### src/rtl/mips_pkg.sv
// mips_pkg: shared definitions for the multicycle MIPS control path.
// Holds the opcode and funct constants, the ALUControl encodings, the ALUOp
// selector used by the ALU decoder and the main-control state enum.
// Optional feature macro: MIPS_MC_ADDI_EN adds the ADDIEX/ADDIWB states.
package mips_pkg;

  localparam logic [5:0] OP_RTYPE = 6'b000000;
  localparam logic [5:0] OP_LW    = 6'b100011;
  localparam logic [5:0] OP_SW    = 6'b101011;
  localparam logic [5:0] OP_BEQ   = 6'b000100;
  localparam logic [5:0] OP_J     = 6'b000010;
  localparam logic [5:0] OP_ADDI  = 6'b001000;

  localparam logic [5:0] FN_ADD = 6'b100000;
  localparam logic [5:0] FN_SUB = 6'b100010;
  localparam logic [5:0] FN_AND = 6'b100100;
  localparam logic [5:0] FN_OR  = 6'b100101;
  localparam logic [5:0] FN_XOR = 6'b100110;
  localparam logic [5:0] FN_NOR = 6'b100111;
  localparam logic [5:0] FN_SLT = 6'b101010;

  localparam logic [3:0] ALU_AND = 4'b0000;
  localparam logic [3:0] ALU_OR  = 4'b0001;
  localparam logic [3:0] ALU_ADD = 4'b0010;
  localparam logic [3:0] ALU_XOR = 4'b0011;
  localparam logic [3:0] ALU_SUB = 4'b0110;
  localparam logic [3:0] ALU_SLT = 4'b0111;
  localparam logic [3:0] ALU_NOR = 4'b1000;

  typedef enum logic [1:0] {
    ALUOP_ADD   = 2'b00,
    ALUOP_SUB   = 2'b01,
    ALUOP_FUNCT = 2'b10
  } aluop_e;

  typedef enum logic [3:0] {
    S_IDLE    = 4'd0,
    S_FETCH   = 4'd1,
    S_DECODE  = 4'd2,
    S_MEMADR  = 4'd3,
    S_MEMRD   = 4'd4,
    S_MEMWB   = 4'd5,
    S_MEMWR   = 4'd6,
    S_EXECUTE = 4'd7,
    S_ALUWB   = 4'd8,
    S_BRANCH  = 4'd9,
`ifdef MIPS_MC_ADDI_EN
    S_JUMP    = 4'd10,
    S_ADDIEX  = 4'd11,
    S_ADDIWB  = 4'd12
`else
    S_JUMP    = 4'd10
`endif
  } state_e;

endpackage

### src/rtl/mips_mc_control_alu_decoder.sv
// mips_alu_decoder: combinational ALUOp + Funct -> ALUControl.
// Ports:
//   alu_op_i      ALUOP_ADD -> ADD, ALUOP_SUB -> SUB, ALUOP_FUNCT -> decode funct_i
//   funct_i       instruction[5:0]
//   alu_control_o ALU operation encoding
//   illegal_o     high only when decoding Funct and Funct is unsupported
import mips_pkg::*;

module mips_alu_decoder (
  input  aluop_e      alu_op_i,
  input  logic [5:0]  funct_i,
  output logic [3:0]  alu_control_o,
  output logic        illegal_o
);

  always_comb begin
    alu_control_o = ALU_ADD;
    illegal_o     = 1'b0;
    case (alu_op_i)
      ALUOP_SUB: alu_control_o = ALU_SUB;
      ALUOP_FUNCT: begin
        case (funct_i)
          FN_AND:  alu_control_o = ALU_AND;
          FN_OR:   alu_control_o = ALU_OR;
          FN_ADD:  alu_control_o = ALU_ADD;
          FN_XOR:  alu_control_o = ALU_XOR;
          FN_SUB:  alu_control_o = ALU_SUB;
          FN_SLT:  alu_control_o = ALU_SLT;
          FN_NOR:  alu_control_o = ALU_NOR;
          // Unsupported funct falls back to ADD and is flagged.
          default: illegal_o = 1'b1;
        endcase
      end
      default: alu_control_o = ALU_ADD;
    endcase
  end

endmodule

### src/rtl/mips_mc_control.sv
// mips_mc_control: multicycle MIPS main control FSM.
// Sequences fetch/decode/execute/memory/writeback, drives operand selects,
// ALUControl and all datapath write enables, and waits on MemReady during
// instruction fetch and data-memory access.
// Ports:
//   clk, reset        rising-edge clock, synchronous active-high reset
//   Op, Funct         instruction fields from the instruction register
//   Zero              ALU zero flag (used in BRANCH)
//   MemReady          memory completes the current access this cycle
//   IorD..PCEn        datapath selects and enables
//   IllegalOp         one-cycle pulse on unsupported Op/Funct
//   Busy              high in every state except IDLE
//   dbg_state_o       current FSM state for observation
// Handshake: MemRead/MemWrite and IorD are held stable in FETCH/MEMRD/MEMWR
// until a cycle where MemReady is high; that cycle completes the access and
// the FSM advances on the following edge.
// Optional feature macro: MIPS_MC_ADDI_EN (addi support).
import mips_pkg::*;

module mips_mc_control #(
  parameter int unsigned RESET_PC_HOLD = 1
) (
  input  logic        clk,
  input  logic        reset,
  input  logic [5:0]  Op,
  input  logic [5:0]  Funct,
  input  logic        Zero,
  input  logic        MemReady,
  output logic        IorD,
  output logic        MemRead,
  output logic        MemWrite,
  output logic        IRWrite,
  output logic        RegDst,
  output logic        MemtoReg,
  output logic        RegWrite,
  output logic        ALUSrcA,
  output logic [1:0]  ALUSrcB,
  output logic [3:0]  ALUControl,
  output logic [1:0]  PCSrc,
  output logic        PCEn,
  output logic        IllegalOp,
  output logic        Busy,
  output state_e      dbg_state_o
);

  state_e     state_q, state_d;
  logic [3:0] idle_cnt_q, idle_cnt_d;
  logic       idle_done;
  aluop_e     alu_op;
  logic [3:0] dec_alu_control;
  logic       dec_illegal;

  // IDLE always lasts at least one cycle, even with RESET_PC_HOLD = 0.
  assign idle_done = (32'(idle_cnt_q) + 32'd1) >= RESET_PC_HOLD;

  // ALUOp depends on state only, keeping the decoder out of any feedback path.
  always_comb begin
    alu_op = ALUOP_ADD;
    if (state_q == S_EXECUTE)     alu_op = ALUOP_FUNCT;
    else if (state_q == S_BRANCH) alu_op = ALUOP_SUB;
  end

  mips_alu_decoder u_alu_decoder (
    .alu_op_i      (alu_op),
    .funct_i       (Funct),
    .alu_control_o (dec_alu_control),
    .illegal_o     (dec_illegal)
  );

  always_ff @(posedge clk) begin
    if (reset) begin
      state_q    <= S_IDLE;
      idle_cnt_q <= 4'd0;
    end else begin
      state_q    <= state_d;
      idle_cnt_q <= idle_cnt_d;
    end
  end

  always_comb begin
    state_d    = state_q;
    idle_cnt_d = idle_cnt_q;
    IorD       = 1'b0;
    MemRead    = 1'b0;
    MemWrite   = 1'b0;
    IRWrite    = 1'b0;
    RegDst     = 1'b0;
    MemtoReg   = 1'b0;
    RegWrite   = 1'b0;
    ALUSrcA    = 1'b0;
    ALUSrcB    = 2'b00;
    ALUControl = dec_alu_control;
    PCSrc      = 2'b00;
    PCEn       = 1'b0;
    IllegalOp  = 1'b0;
    Busy       = (state_q != S_IDLE);

    case (state_q)
      S_IDLE: begin
        if (idle_done) state_d = S_FETCH;
        else           idle_cnt_d = idle_cnt_q + 4'd1;
      end
      S_FETCH: begin
        MemRead = 1'b1;
        ALUSrcB = 2'b01;
        IRWrite = MemReady;
        PCEn    = MemReady;
        if (MemReady) state_d = S_DECODE;
      end
      S_DECODE: begin
        // Precompute the branch target into ALUOut.
        ALUSrcB = 2'b11;
        case (Op)
          OP_LW, OP_SW: state_d = S_MEMADR;
          OP_RTYPE:     state_d = S_EXECUTE;
          OP_BEQ:       state_d = S_BRANCH;
          OP_J:         state_d = S_JUMP;
`ifdef MIPS_MC_ADDI_EN
          OP_ADDI:      state_d = S_ADDIEX;
`endif
          default: begin
            IllegalOp = 1'b1;
            state_d   = S_FETCH;
          end
        endcase
      end
      S_MEMADR: begin
        ALUSrcA = 1'b1;
        ALUSrcB = 2'b10;
        state_d = (Op == OP_LW) ? S_MEMRD : S_MEMWR;
      end
      S_MEMRD: begin
        MemRead = 1'b1;
        IorD    = 1'b1;
        if (MemReady) state_d = S_MEMWB;
      end
      S_MEMWB: begin
        RegWrite = 1'b1;
        MemtoReg = 1'b1;
        state_d  = S_FETCH;
      end
      S_MEMWR: begin
        MemWrite = 1'b1;
        IorD     = 1'b1;
        if (MemReady) state_d = S_FETCH;
      end
      S_EXECUTE: begin
        ALUSrcA = 1'b1;
        // Unsupported funct: flag it and skip the writeback entirely.
        if (dec_illegal) begin
          IllegalOp = 1'b1;
          state_d   = S_FETCH;
        end else begin
          state_d   = S_ALUWB;
        end
      end
      S_ALUWB: begin
        RegWrite = 1'b1;
        RegDst   = 1'b1;
        state_d  = S_FETCH;
      end
      S_BRANCH: begin
        ALUSrcA = 1'b1;
        PCSrc   = 2'b01;
        PCEn    = Zero;
        state_d = S_FETCH;
      end
      S_JUMP: begin
        PCSrc   = 2'b10;
        PCEn    = 1'b1;
        state_d = S_FETCH;
      end
`ifdef MIPS_MC_ADDI_EN
      S_ADDIEX: begin
        ALUSrcA = 1'b1;
        ALUSrcB = 2'b10;
        state_d = S_ADDIWB;
      end
      S_ADDIWB: begin
        RegWrite = 1'b1;
        state_d  = S_FETCH;
      end
`endif
      default: state_d = S_IDLE;
    endcase

    // Reset masks every output to its IDLE value in the same cycle, so an
    // abandoned instruction cannot commit a write on the reset edge.
    if (reset) begin
      IorD       = 1'b0;
      MemRead    = 1'b0;
      MemWrite   = 1'b0;
      IRWrite    = 1'b0;
      RegDst     = 1'b0;
      MemtoReg   = 1'b0;
      RegWrite   = 1'b0;
      ALUSrcA    = 1'b0;
      ALUSrcB    = 2'b00;
      ALUControl = ALU_ADD;
      PCSrc      = 2'b00;
      PCEn       = 1'b0;
      IllegalOp  = 1'b0;
      Busy       = 1'b0;
    end
  end

  assign dbg_state_o = state_q;

endmodule

### config.mk
export PLATFORM = ihp-sg13g2
export DESIGN_NAME = mips_mc_control
export DESIGN_NICKNAME = d
export VERILOG_FILES = /design/src/rtl/mips_pkg.sv /design/src/rtl/mips_mc_control_alu_decoder.sv /design/src/rtl/mips_mc_control.sv
export SDC_FILE = /design/constraint.sdc
export NUM_CORES = 1
export LEC_CHECK = 0
export BUFFER_PORTS_ARGS = -buffer_cell sg13g2_buf_4
export CORE_AREA = 24 24 87 90
export DETAILED_ROUTE_END_ITERATION = 8
export DIE_AREA = 0 0 111 114
export HOLD_SLACK_MARGIN = 0.03
export MAX_ROUTING_LAYER = Metal4
export RECOVER_POWER = 50
export SLEW_MARGIN = 20
export SYNTH_ARGS = -nofsm -noshare
export SYNTH_HDL_FRONTEND = slang
export SYNTH_SLANG_ARGS = --single-unit
### constraint.sdc
create_clock -name clk -period 0.8 [get_ports clk]
set_input_delay 0.08 -clock clk [delete_from_list [all_inputs] [get_ports clk]]
set_output_delay 0.08 -clock clk [all_outputs]
set_load 0.1 [all_outputs]
==> results by group, run 1 <==
Run status
  – Failing checks: setup timing
  – Run status: finished, violations left

Timing
  – Minimum clock period: 1095 ps
  – Fin. Hold Viols: 0
  – Tcrit/Tclk final: 136.9%
  – Fmax: ~910 MHz
  – Pins over their slew limit: 0
  – Slew HR: 91.26%
  – Setup WS post-layout: -295.3 ps
  – Final Skew: 1.601 ps
  – Max-fanout violation count: 0
  – # setup viols final: 23
  – RSZ-0062 raised after global routing: true
  – Worst-margin pin slew: 219.3 ps

Final layout
  – Most frequent cells in the layout: buf_1 (37), buf_8 (29), buf_4 (19)
  – Largest register FFs: 4
  – Share of layout cells above drive strength 1: between 40% and 50%
  – Diode count: 0
  – Most common cell after layout, fill and taps aside: buf_1
  – NumNets Final: 224
  – Post-route cell area: roughly 0.0027 mm^2
  – Final Util: a little over 70%
  – P&R area growth vs syn: 122.5%
  – Number of fill cells: 171

Logic synthesis
  – Mean Syn Cell Area: 11.24 um^2
  – Synthesized flop and latch total: 4
  – Post-synthesis sequential area ratio: between 10% and 20%
  – Yosys Warn Count: 1
  – Yosys cell types: 29
  – Synthesized cell area: between 0.001 and 0.0015 mm^2
  – Synthesized instance count: roughly 110

Clock network
  – CTS tree: done
  – CTS clock-pin slew for the worst setup and hold paths: roughly 30 ps
  – CTS Sinks: 4
  – H-tree depth: 1
  – Worst skew pair latency: between 100 and 150 ps
  – Max Root-Sink Buffers: 2
  – Clock root buffer: buf_2
  – TritonCTS buffer count: 3

Worst setup path
  – CP Class: flip-flop to primary output
  – Crit-path max FO: 4
  – Crit Reg-Reg Endpoint: dbg_state_o[3]
  – Reg2Reg Depth: 6
  – Crit path launch: dbg_state_o[3]
  – CP required: roughly 720 ps
  – Critical path launch point type: flip-flop
  – Setup crit end kind: primary output
  – Slack of the worst reg-to-reg path: -240 ps
  – Crit path DAT: 1020 ps
  – Crit path capture: IllegalOp
  – Origin of the critical flop-to-flop path: dbg_state_o[0]

Detailed routing
  – WL per Instance: around 27 um
  – Antenna viol nets, final: 0
  – First-pass iteration count of the detailed router: 4
  – Starting DRT DRC Count: 162
  – DRC: 0
  – DR vias: 1198
  – Total routed wirelength: between 5000 and 6000 um
  – Vias per inst: approximately 5.8

Place
  – Worst slack at placement: -168.0 ps
  – Placed instance area: 0.002157 mm^2
  – Dpl hpwl: between 3000 and 4000 um
  – GPL Wtd Cong: a little under 0.7
  – Port buffer count: 38

Power and ir drop
  – Maximum vdd drop: approximately 6.8 mV
  – PD cells: 795.8 mW/mm^2
  – Leakage power total: ~100 nW

Die
  – Die width: between 100 and 150 um
  – Die Ht: approximately 110 um
  – Starting Density: 32.20%
  – I/O pin count: 39
  – Cell row count: 16
  – CORE AREA: between 0.003 and 0.004 mm^2
  – Die area: 0.01265 mm^2
  – # Taps: 0

Global route
  – Largest net degree at the start of global routing: 9
  – Gr usage total: 7.088%
  – Vias in the first global route: 1071
  – Grt total ovfl: 0
  – Initial antenna violation count: 0
  – First-pass GRT wire length: 7077 um

Worst hold path
  – Worst min path class: input pin to flip-flop

Run
  – Max_cap viols: 0
## kinds of logic after synthesis
| family | share of synthesized area (%) |
|---|---|
| buffers and inverters | 7.409 |
| multiplexers | 4.445 |
| XOR/XNOR | 2.371 |
| flip-flops | 16.00 |
| AND/OR/NAND/NOR | 51.42 |
| other | 0.5927 |
| AO/OA/AOI/OAI | 17.77 |
## power breakdown
part	switching (mW)	internal, mW
logic	0.900	0.781
registers	0.0366	0.330
clock network	0.0483	0.0730
## worst min path at each step
stage | from | to | slack, ps | depth (start not counted)
finish | MemReady | dbg_state_o[3] | 200 | 3
floorplan | MemReady | dbg_state_o[3] | 220 | 2
global route | MemReady | dbg_state_o[3] | 200 | 3
detailed placement | MemReady | dbg_state_o[3] | 330 | 3
CTS | MemReady | dbg_state_o[3] | 190 | 3
global placement | MemReady | dbg_state_o[3] | 330 | 3
## stage by stage
step,TNS (ps),cells,hold slack (ps),total power [mW]
2_1_floorplan,-9540,112,219.9,1.200
3_5_place_dp,-2235,186,329.8,1.613
4_1_cts,-4552,195,186.0,1.880
3_3_place_gp,-1831,186,327.0,1.595
5_1_grt,-6293,206,196.7,2.254
6_report,-5111,206,201.0,2.169
## cell usage after synthesis
cell type	n	share of area [%]
or3_1	2	2.1
dfrbpq_1	4	16
nand3b_1	2	2.1
and2_1	5	3.7
a221oi_1	5	5.9
nor4_2	1	1.8
xor2_1	2	2.4
mux2_1	3	4.4
nand3_1	3	2.2
nand4_1	3	2.7
a22oi_1	5	4.4
nor2b_1	9	6.7
nor2_1	14	8.3
buf_1	2	1.2
nand2_2	1	0.89
a21oi_1	5	3.7
or4_1	1	1.2
nor3_1	5	3.7
nand2_1	5	3.0
buf_4	1	1.2
or2_1	2	1.5
o21ai_1	5	3.7
nand2b_1	9	6.7
and4_1	1	1.2
nor3_2	2	2.7
buf_2	2	1.5
nand2b_2	1	1.2
tiehi	1	0.59
inv_1	8	3.6
## metal layers
layer | wire length (um) | part of all wire (%) | vias up | GRT usage [%]
Metal1 | - | - | 577 | -
Metal2 | 3274 | 59 | 547 | 14.89
Metal3 | 1956 | 35 | 74 | 6.564
Metal4 | 348 | 6.2 | 0 | 0
Metal5 | 0 | 0 | - | -
## cell type report
type | instances | area [um^2] | area share [%]
clock buffer | 3 | 27.22 | 0.9987
inverter | 8 | 45.36 | 1.664
multi-input combinational | 91 | 1056 | 38.75
sequential | 4 | 203.2 | 7.457
tie | 4 | 29.03 | 1.065
timing repair buffer | 96 | 1364 | 50.07
## repair_timing
item / CTS / global route
gates cloned: 0 / 0
setup endpoints to repair: 23 / 23
hold buffers: 0 / 0
setup buffers: 7 / 15
pin swaps: 8 / 16
hold endpoints to repair: 0 / 0
resized for setup: 34 / 33
## critical path, cell delays in order (launching register included)
cell,delay [ps]
dfrbpq_2,220
buf_8,90
nor2b_2,80
nand2b_1,100
or3_1,170
o21ai_1,80
buf_8,150
Note: power is estimated with default switching activity, not from simulation.
==> inputs of run 2 (changes only) <==
REMOVE_ABC_BUFFERS = 1   (was unset)
==> results by group, run 2 (synthesis gave the netlist of run 1 again) <==
Run status
  – Run status: finished, violations left (unchanged)
  – Failing checks: setup timing (unchanged)

Timing
  – Worst-margin pin slew: 197.2 ps (was 219.3 ps)
  – Setup WS post-layout: -339.4 ps (was -295.3 ps)
  – Fmax: 877.7 MHz (was 913.0 MHz)
  – Slew HR: 92.14% (was 91.26%)
  – # setup viols final: 23 (unchanged)
  – Worst Hold Slack: 161.9 ps (was 201.0 ps)
  – Max-fanout violation count: 0 (unchanged)
  – Final Skew: 3.003 ps (was 1.601 ps)
  – Pins over their slew limit: 0 (unchanged)
  – Tcrit/Tclk final: 142.4% (was 136.9%)
  – Minimum clock period: 1139 ps (was 1095 ps)
  – RSZ-0062 raised after global routing: true (unchanged)
  – Fin. Hold Viols: 0 (unchanged)

Die
  – Starting Density: 32.20% (unchanged)
  – CORE AREA: 0.003803 mm^2 (unchanged)
  – Cell row count: 16 (unchanged)
  – I/O pin count: 39 (unchanged)
  – Die area: 0.01265 mm^2 (unchanged)
  – # Taps: 0 (unchanged)
  – Die Ht: 114 um (unchanged)
  – Die width: 111 um (unchanged)

Clock network
  – Max Root-Sink Buffers: 2 (unchanged)
  – Clock root buffer: buf_2 (unchanged)
  – CTS Hold Bufs: 0 (unchanged)
  – TritonCTS buffer count: 3 (unchanged)
  – CTS clock-pin slew for the worst setup and hold paths: 40 ps (was 30 ps)
  – CTS tree: done (unchanged)
  – H-tree depth: 1 (unchanged)
  – Worst skew pair latency: 150 ps (was 140 ps)
  – CTS Sinks: 4 (unchanged)

Final layout
  – Number of fill cells: 166 (was 171)
  – NumNets Final: 225 (was 224)
  – Largest register FFs: 4 (unchanged)
  – Most common cell after layout, fill and taps aside: buf_1 (unchanged)
  – Post-route cell area: 0.002796 mm^2 (was 0.002725 mm^2)
  – Storage element area: 201.4 um^2 (was 203.2 um^2)
  – P&R area growth vs syn: 128.3% (was 122.5%)
  – Share of layout cells above drive strength 1: 47.34% (was 49.03%)
  – Multi-input logic area: 0.001032 mm^2 (was 0.001056 mm^2)
  – Most frequent cells in the layout: buf_1 (34), buf_8 (30), buf_4 (18) (was buf_1 (37), buf_8 (29), buf_4 (19))
  – Diode count: 0 (unchanged)

Detailed routing
  – Starting DRT DRC Count: 73 (was 162)
  – Routed wl Metal4: 352 um (was 348 um)
  – First-pass iteration count of the detailed router: 4 (unchanged)
  – DR vias: 1200 (was 1198)
  – Antenna viol nets, final: 0 (unchanged)
  – WL per Instance: 26.29 um (was 27.08 um)
  – Vias per inst: 5.797 (was 5.816)
  – Total routed wirelength: 5443 um (was 5578 um)
  – DRC: 0 (unchanged)
  – Metal2 Wirelength: 2926 um (was 3274 um)
  – Metal3 WL post-DR: 2164 um (was 1956 um)

Worst hold path
  – Worst min path class: input pin to flip-flop (unchanged)
  – Hold path endpoint: dbg_state_o[3] (unchanged)
  – Hold Startpoint: MemReady (unchanged)
  – Worst Hold Depth: 3 (unchanged)

Power and ir drop
  – PD cells: 768.2 mW/mm^2 (was 795.8 mW/mm^2)
  – Leakage power total: 101.7 nW (was 104.1 nW)
  – Maximum vdd drop: 7.717 mV (was 6.803 mV)

Global route
  – Grt total ovfl: 0 (unchanged)
  – Initial antenna violation count: 0 (unchanged)
  – Vias in the first global route: 1158 (was 1071)
  – Largest net degree at the start of global routing: 9 (unchanged)
  – Gr usage total: 7.915% (was 7.088%)
  – First-pass GRT wire length: 7840 um (was 7077 um)

Worst setup path
  – Cells along the critical path: buf_2, buf_8, nand2b_2, buf_1, buf_1, nor3_2, buf_8 (was buf_8, nor2b_2, nand2b_1, or3_1, o21ai_1, buf_8)
  – Critical-path top delay cell: dfrbpq_2 (unchanged)
  – Reg2Reg Depth: 5 (was 6)
  – Crit path DAT: 1060 ps (was 1020 ps)
  – Slack of the worst reg-to-reg path: -260 ps (was -240 ps)
  – Origin of the critical flop-to-flop path: dbg_state_o[0] (unchanged)
  – Critical path launch point type: flip-flop (unchanged)
  – CP required: 720 ps (about the same)
  – CP Class: flip-flop to primary output (unchanged)
  – Setup crit end kind: primary output (unchanged)
  – Crit Reg-Reg Endpoint: dbg_state_o[2] (was dbg_state_o[3])
  – Max incr delay on CP: 200 ps (was 220 ps)
  – Crit-path max FO: 4 (unchanged)

Place
  – Dpl hpwl: 3852 um (was 3836 um)
  – Port buffer count: 38 (unchanged)
  – Placed instance area: 0.002083 mm^2 (was 0.002157 mm^2)
  – GPL Wtd Cong: 0.6521 (was 0.6793)

Run
  – Max_cap viols: 0 (unchanged)
run 2: cell type report:
type	instances	area share, %
tie	4	1.038
clock buffer	3	0.9734
inverter	8	1.622
sequential	4	7.203
timing repair buffer	97	52.24
multi-input combinational	91	36.92
run 2: how the worst max path moves through the flow:
stage | endpoint | depth (start not counted) | slack, ps | from
floorplan | ALUControl[2] | 3 | -1230 | dbg_state_o[0]
global placement | dbg_state_o[2] | 4 | -190 | dbg_state_o[3]
CTS | ALUControl[1] | 5 | -310 | dbg_state_o[0]
finish | IRWrite | 7 | -340 | dbg_state_o[1]
detailed placement | PCEn | 6 | -250 | dbg_state_o[0]
global route | PCEn | 7 | -400 | dbg_state_o[1]
run 2: layer usage:
metal   vias to the layer above  track usage (%)  share of wire (%)
Metal2                      561            15.43                 54
Metal1                      576                -                  -
Metal3                       63            8.099                 40
Metal4                        0           0.1543                6.5
Metal5                        -                -                  0
run 2: what timing repair did:
item	in CTS	in global routing
endpoints found under the hold margin	0	0
pin swaps	16	14
setup buffers	10	9
resized for setup	66	22
endpoints found under the setup margin	26	24
run 2: power breakdown:
part	switching [mW]	internal (mW)
sequential	0.0307	0.327
clock	0.0729	0.0737
combinational	0.882	0.762
run 2: metrics by stage:
step                      util (%)  power, mW  instances  TNS [ps]  setup slack (ps)
after floorplan                  -      1.113        107    -17810             -1230
after global placement       54.77      1.526        188     -2997            -191.8
after detailed placement     54.77      1.540        188     -3836            -245.7
after CTS                    68.80      1.974        200     -5376            -313.7
after global routing         73.52      2.256        207     -7573            -400.1
final                        73.52      2.148        207     -6088            -339.4
run 2: critical path: cells and delay by family (launching register included):
kind | cells | cell delay (ps)
DFF | 1 | 200
buffers and inverters | 5 | 470
and+or+nand+nor | 2 | 240
==> inputs of run 3 (changes only) <==
ABC_AREA = 0   (was unset)
CELL_PAD_IN_SITES_DETAIL_PLACEMENT = 2   (was unset)
CELL_PAD_IN_SITES_GLOBAL_PLACEMENT = 2   (was unset)
CORE_AREA = 24 24 100 103   (was 24 24 87 90)
DIE_AREA = 0 0 124 127   (was 0 0 111 114)
PLACE_DENSITY_LB_ADDON = 0.1   (was unset)
==> results by group, run 3 (synthesis gave the netlist of run 1 again) <==
Die
  – I/O pin count: 39 (unchanged)
  – Starting Density: 21.36% (was 32.20%)
  – Die width: 124 um (was 111 um)
  – Cell row count: 20 (was 16)
  – # Taps: 0 (unchanged)
  – Die area: 0.01575 mm^2 (was 0.01265 mm^2)
  – Die Ht: 127 um (was 114 um)
  – CORE AREA: 0.005734 mm^2 (was 0.003803 mm^2)

Global route
  – Vias in the first global route: 1183 (was 1158)
  – First-pass GRT wire length: 8503 um (was 7840 um)
  – Initial antenna violation count: 0 (unchanged)
  – Grt total ovfl: 0 (unchanged)
  – Largest net degree at the start of global routing: 9 (unchanged)
  – Gr usage total: 6.829% (was 7.915%)

Timing
  – RSZ-0062 raised after global routing: true (unchanged)
  – Worst-margin pin slew: 179.4 ps (was 197.2 ps)
  – Setup TNS Final: -6147 ps (was -6088 ps)
  – # setup viols final: 23 (unchanged)
  – Fin. Hold Viols: 0 (unchanged)
  – Fmax: 853.5 MHz (was 877.7 MHz)
  – Slew HR: 92.85% (was 92.14%)
  – Minimum clock period: 1172 ps (was 1139 ps)
  – Setup WS post-layout: -371.6 ps (was -339.4 ps)
  – Tcrit/Tclk final: 146.5% (was 142.4%)
  – Pins over their slew limit: 0 (unchanged)
  – Max-fanout violation count: 0 (unchanged)
  – Final Skew: 0.6961 ps (was 3.003 ps)

Final layout
  – P&R area growth vs syn: 124.6% (was 128.3%)
  – Final Util: 47.97% (was 73.52%)
  – Diode count: 0 (unchanged)
  – Storage element area: 203.2 um^2 (was 201.4 um^2)
  – Largest register FFs: 4 (unchanged)
  – Most common cell after layout, fill and taps aside: buf_8 (was buf_1)
  – Most frequent cells in the layout: buf_8 (31), buf_1 (29), buf_4 (20) (was buf_1 (34), buf_8 (30), buf_4 (18))
  – Multi-input logic area: 0.001051 mm^2 (was 0.001032 mm^2)
  – Post-route cell area: 0.002751 mm^2 (was 0.002796 mm^2)
  – Number of fill cells: 404 (was 166)
  – NumNets Final: 222 (was 225)
  – Share of layout cells above drive strength 1: 50.98% (was 47.34%)

Worst hold path
  – Worst min path class: input pin to flip-flop (unchanged)

Detailed routing
  – Vias per inst: 5.392 (was 5.797)
  – Top layer used by detailed routing: Metal4 (unchanged)
  – Starting DRT DRC Count: 73 (unchanged)
  – Metal2 Wirelength: 3565 um (was 2926 um)
  – Antenna viol nets, final: 0 (unchanged)
  – Routed wl Metal4: 43 um (was 352 um)
  – Metal3 WL post-DR: 2258 um (was 2164 um)
  – First-pass iteration count of the detailed router: 4 (unchanged)
  – WL per Instance: 28.76 um (was 26.29 um)
  – DRC: 0 (unchanged)
  – DR vias: 1100 (was 1200)
  – Total routed wirelength: 5867 um (was 5443 um)

Worst setup path
  – Setup crit end kind: primary output (unchanged)
  – CP required: 720 ps (about the same)
  – CP Class: flip-flop to primary output (unchanged)
  – Max incr delay on CP: 200 ps (about the same)
  – Critical path launch point type: flip-flop (unchanged)
  – Critical path's top delay family: simple AND/OR/NAND/NOR gates (was buffers and inverters)
  – Crit path DAT: 1090 ps (was 1060 ps)
  – Crit-path max FO: 4 (unchanged)
  – Critical-path top delay cell: dfrbpq_2 (unchanged)
  – Cells along the critical path: buf_2, nand2_2, nor4_2, buf_2, nand3b_1, buf_8 (was buf_2, buf_8, nand2b_2, buf_1, buf_1, nor3_2, buf_8)
  – CP dominant cell by count: buf_2
  – Bufs and invs on worst path: 3 (was 5)

Place
  – Port buffer count: 38 (unchanged)
  – Worst slack at placement: -235.5 ps (was -245.7 ps)
  – GPL Wtd Cong: 0.6494 (was 0.6521)
  – Placed instance area: 0.002050 mm^2 (was 0.002083 mm^2)
  – Dpl hpwl: 4475 um (was 3852 um)

Clock network
  – H-tree depth: 1 (unchanged)
  – CTS tree: done (unchanged)
  – Max Root-Sink Buffers: 2 (unchanged)
  – CTS Hold Bufs: 0 (unchanged)
  – CTS clock-pin slew for the worst setup and hold paths: 30 ps (was 40 ps)
  – CTS Sinks: 4 (unchanged)
  – Clock root buffer: buf_4 (was buf_2)
  – TritonCTS buffer count: 3 (unchanged)
  – Worst skew pair latency: 160 ps (was 150 ps)

Run status
  – Run status: finished, violations left (unchanged)
  – Failing checks: setup timing (unchanged)

Run
  – Max_cap viols: 0 (unchanged)

Power and ir drop
  – PD cells: 824.6 mW/mm^2 (was 768.2 mW/mm^2)
  – Maximum vdd drop: 5.020 mV (was 7.717 mV)
  – Leakage power total: 209.6 nW (was 101.7 nW)
  – Total power: 2.268 mW (was 2.148 mW)
run 3: final timing paths:
kind | start | end | slack (ps) | cells past startpoint
max reg2reg | dbg_state_o[2] | dbg_state_o[1] | -230 | 7
max | dbg_state_o[0] | ALUControl[1] | -370 | 6
min | MemReady | dbg_state_o[3] | 180 | 3
min reg2reg | dbg_state_o[3] | dbg_state_o[0] | 440 | 3
run 3: worst reg2reg max path, stage delays in order (launching register included):
cell and delay, ps:
dfrbpq_2 210, buf_8 90, buf_8 70, nor3_2 110, buf_2 120, buf_2 80, nand2_2 50, a221oi_1 160
run 3: layout make-up:
cell class | instances | share of cell area (%)
repair buffers | 94 | 50.13
multi-input cells | 91 | 38.19
flip-flops and latches | 4 | 7.388
inverters | 8 | 1.649
clock buffers | 3 | 1.583
tie cells | 4 | 1.055
run 3: power breakdown:
part	switching, mW	internal (mW)
clock	0.0592	0.136
combinational	0.890	0.818
sequential	0.0351	0.330
run 3: layer usage:
layer   vias up  global-route usage (%)
Metal5        -                       -
Metal4        0                       0
Metal3       13                   6.918
Metal2      517                   13.54
Metal1      570                       -
run 3: what timing repair did:
item                                    CTS  global route
setup buffers                             5            14
resized for setup                        41            49
pin swaps                                12            15
endpoints found under the setup margin   23            24
cloned                                    0             0
run 3: per-stage QoR:
step | hold slack [ps] | std cells
2_1_floorplan | 135.8 | 107
3_3_place_gp | 339.7 | 185
3_5_place_dp | 346.1 | 185
4_1_cts | 181.2 | 193
5_1_grt | 188.3 | 204
6_report | 183.3 | 204
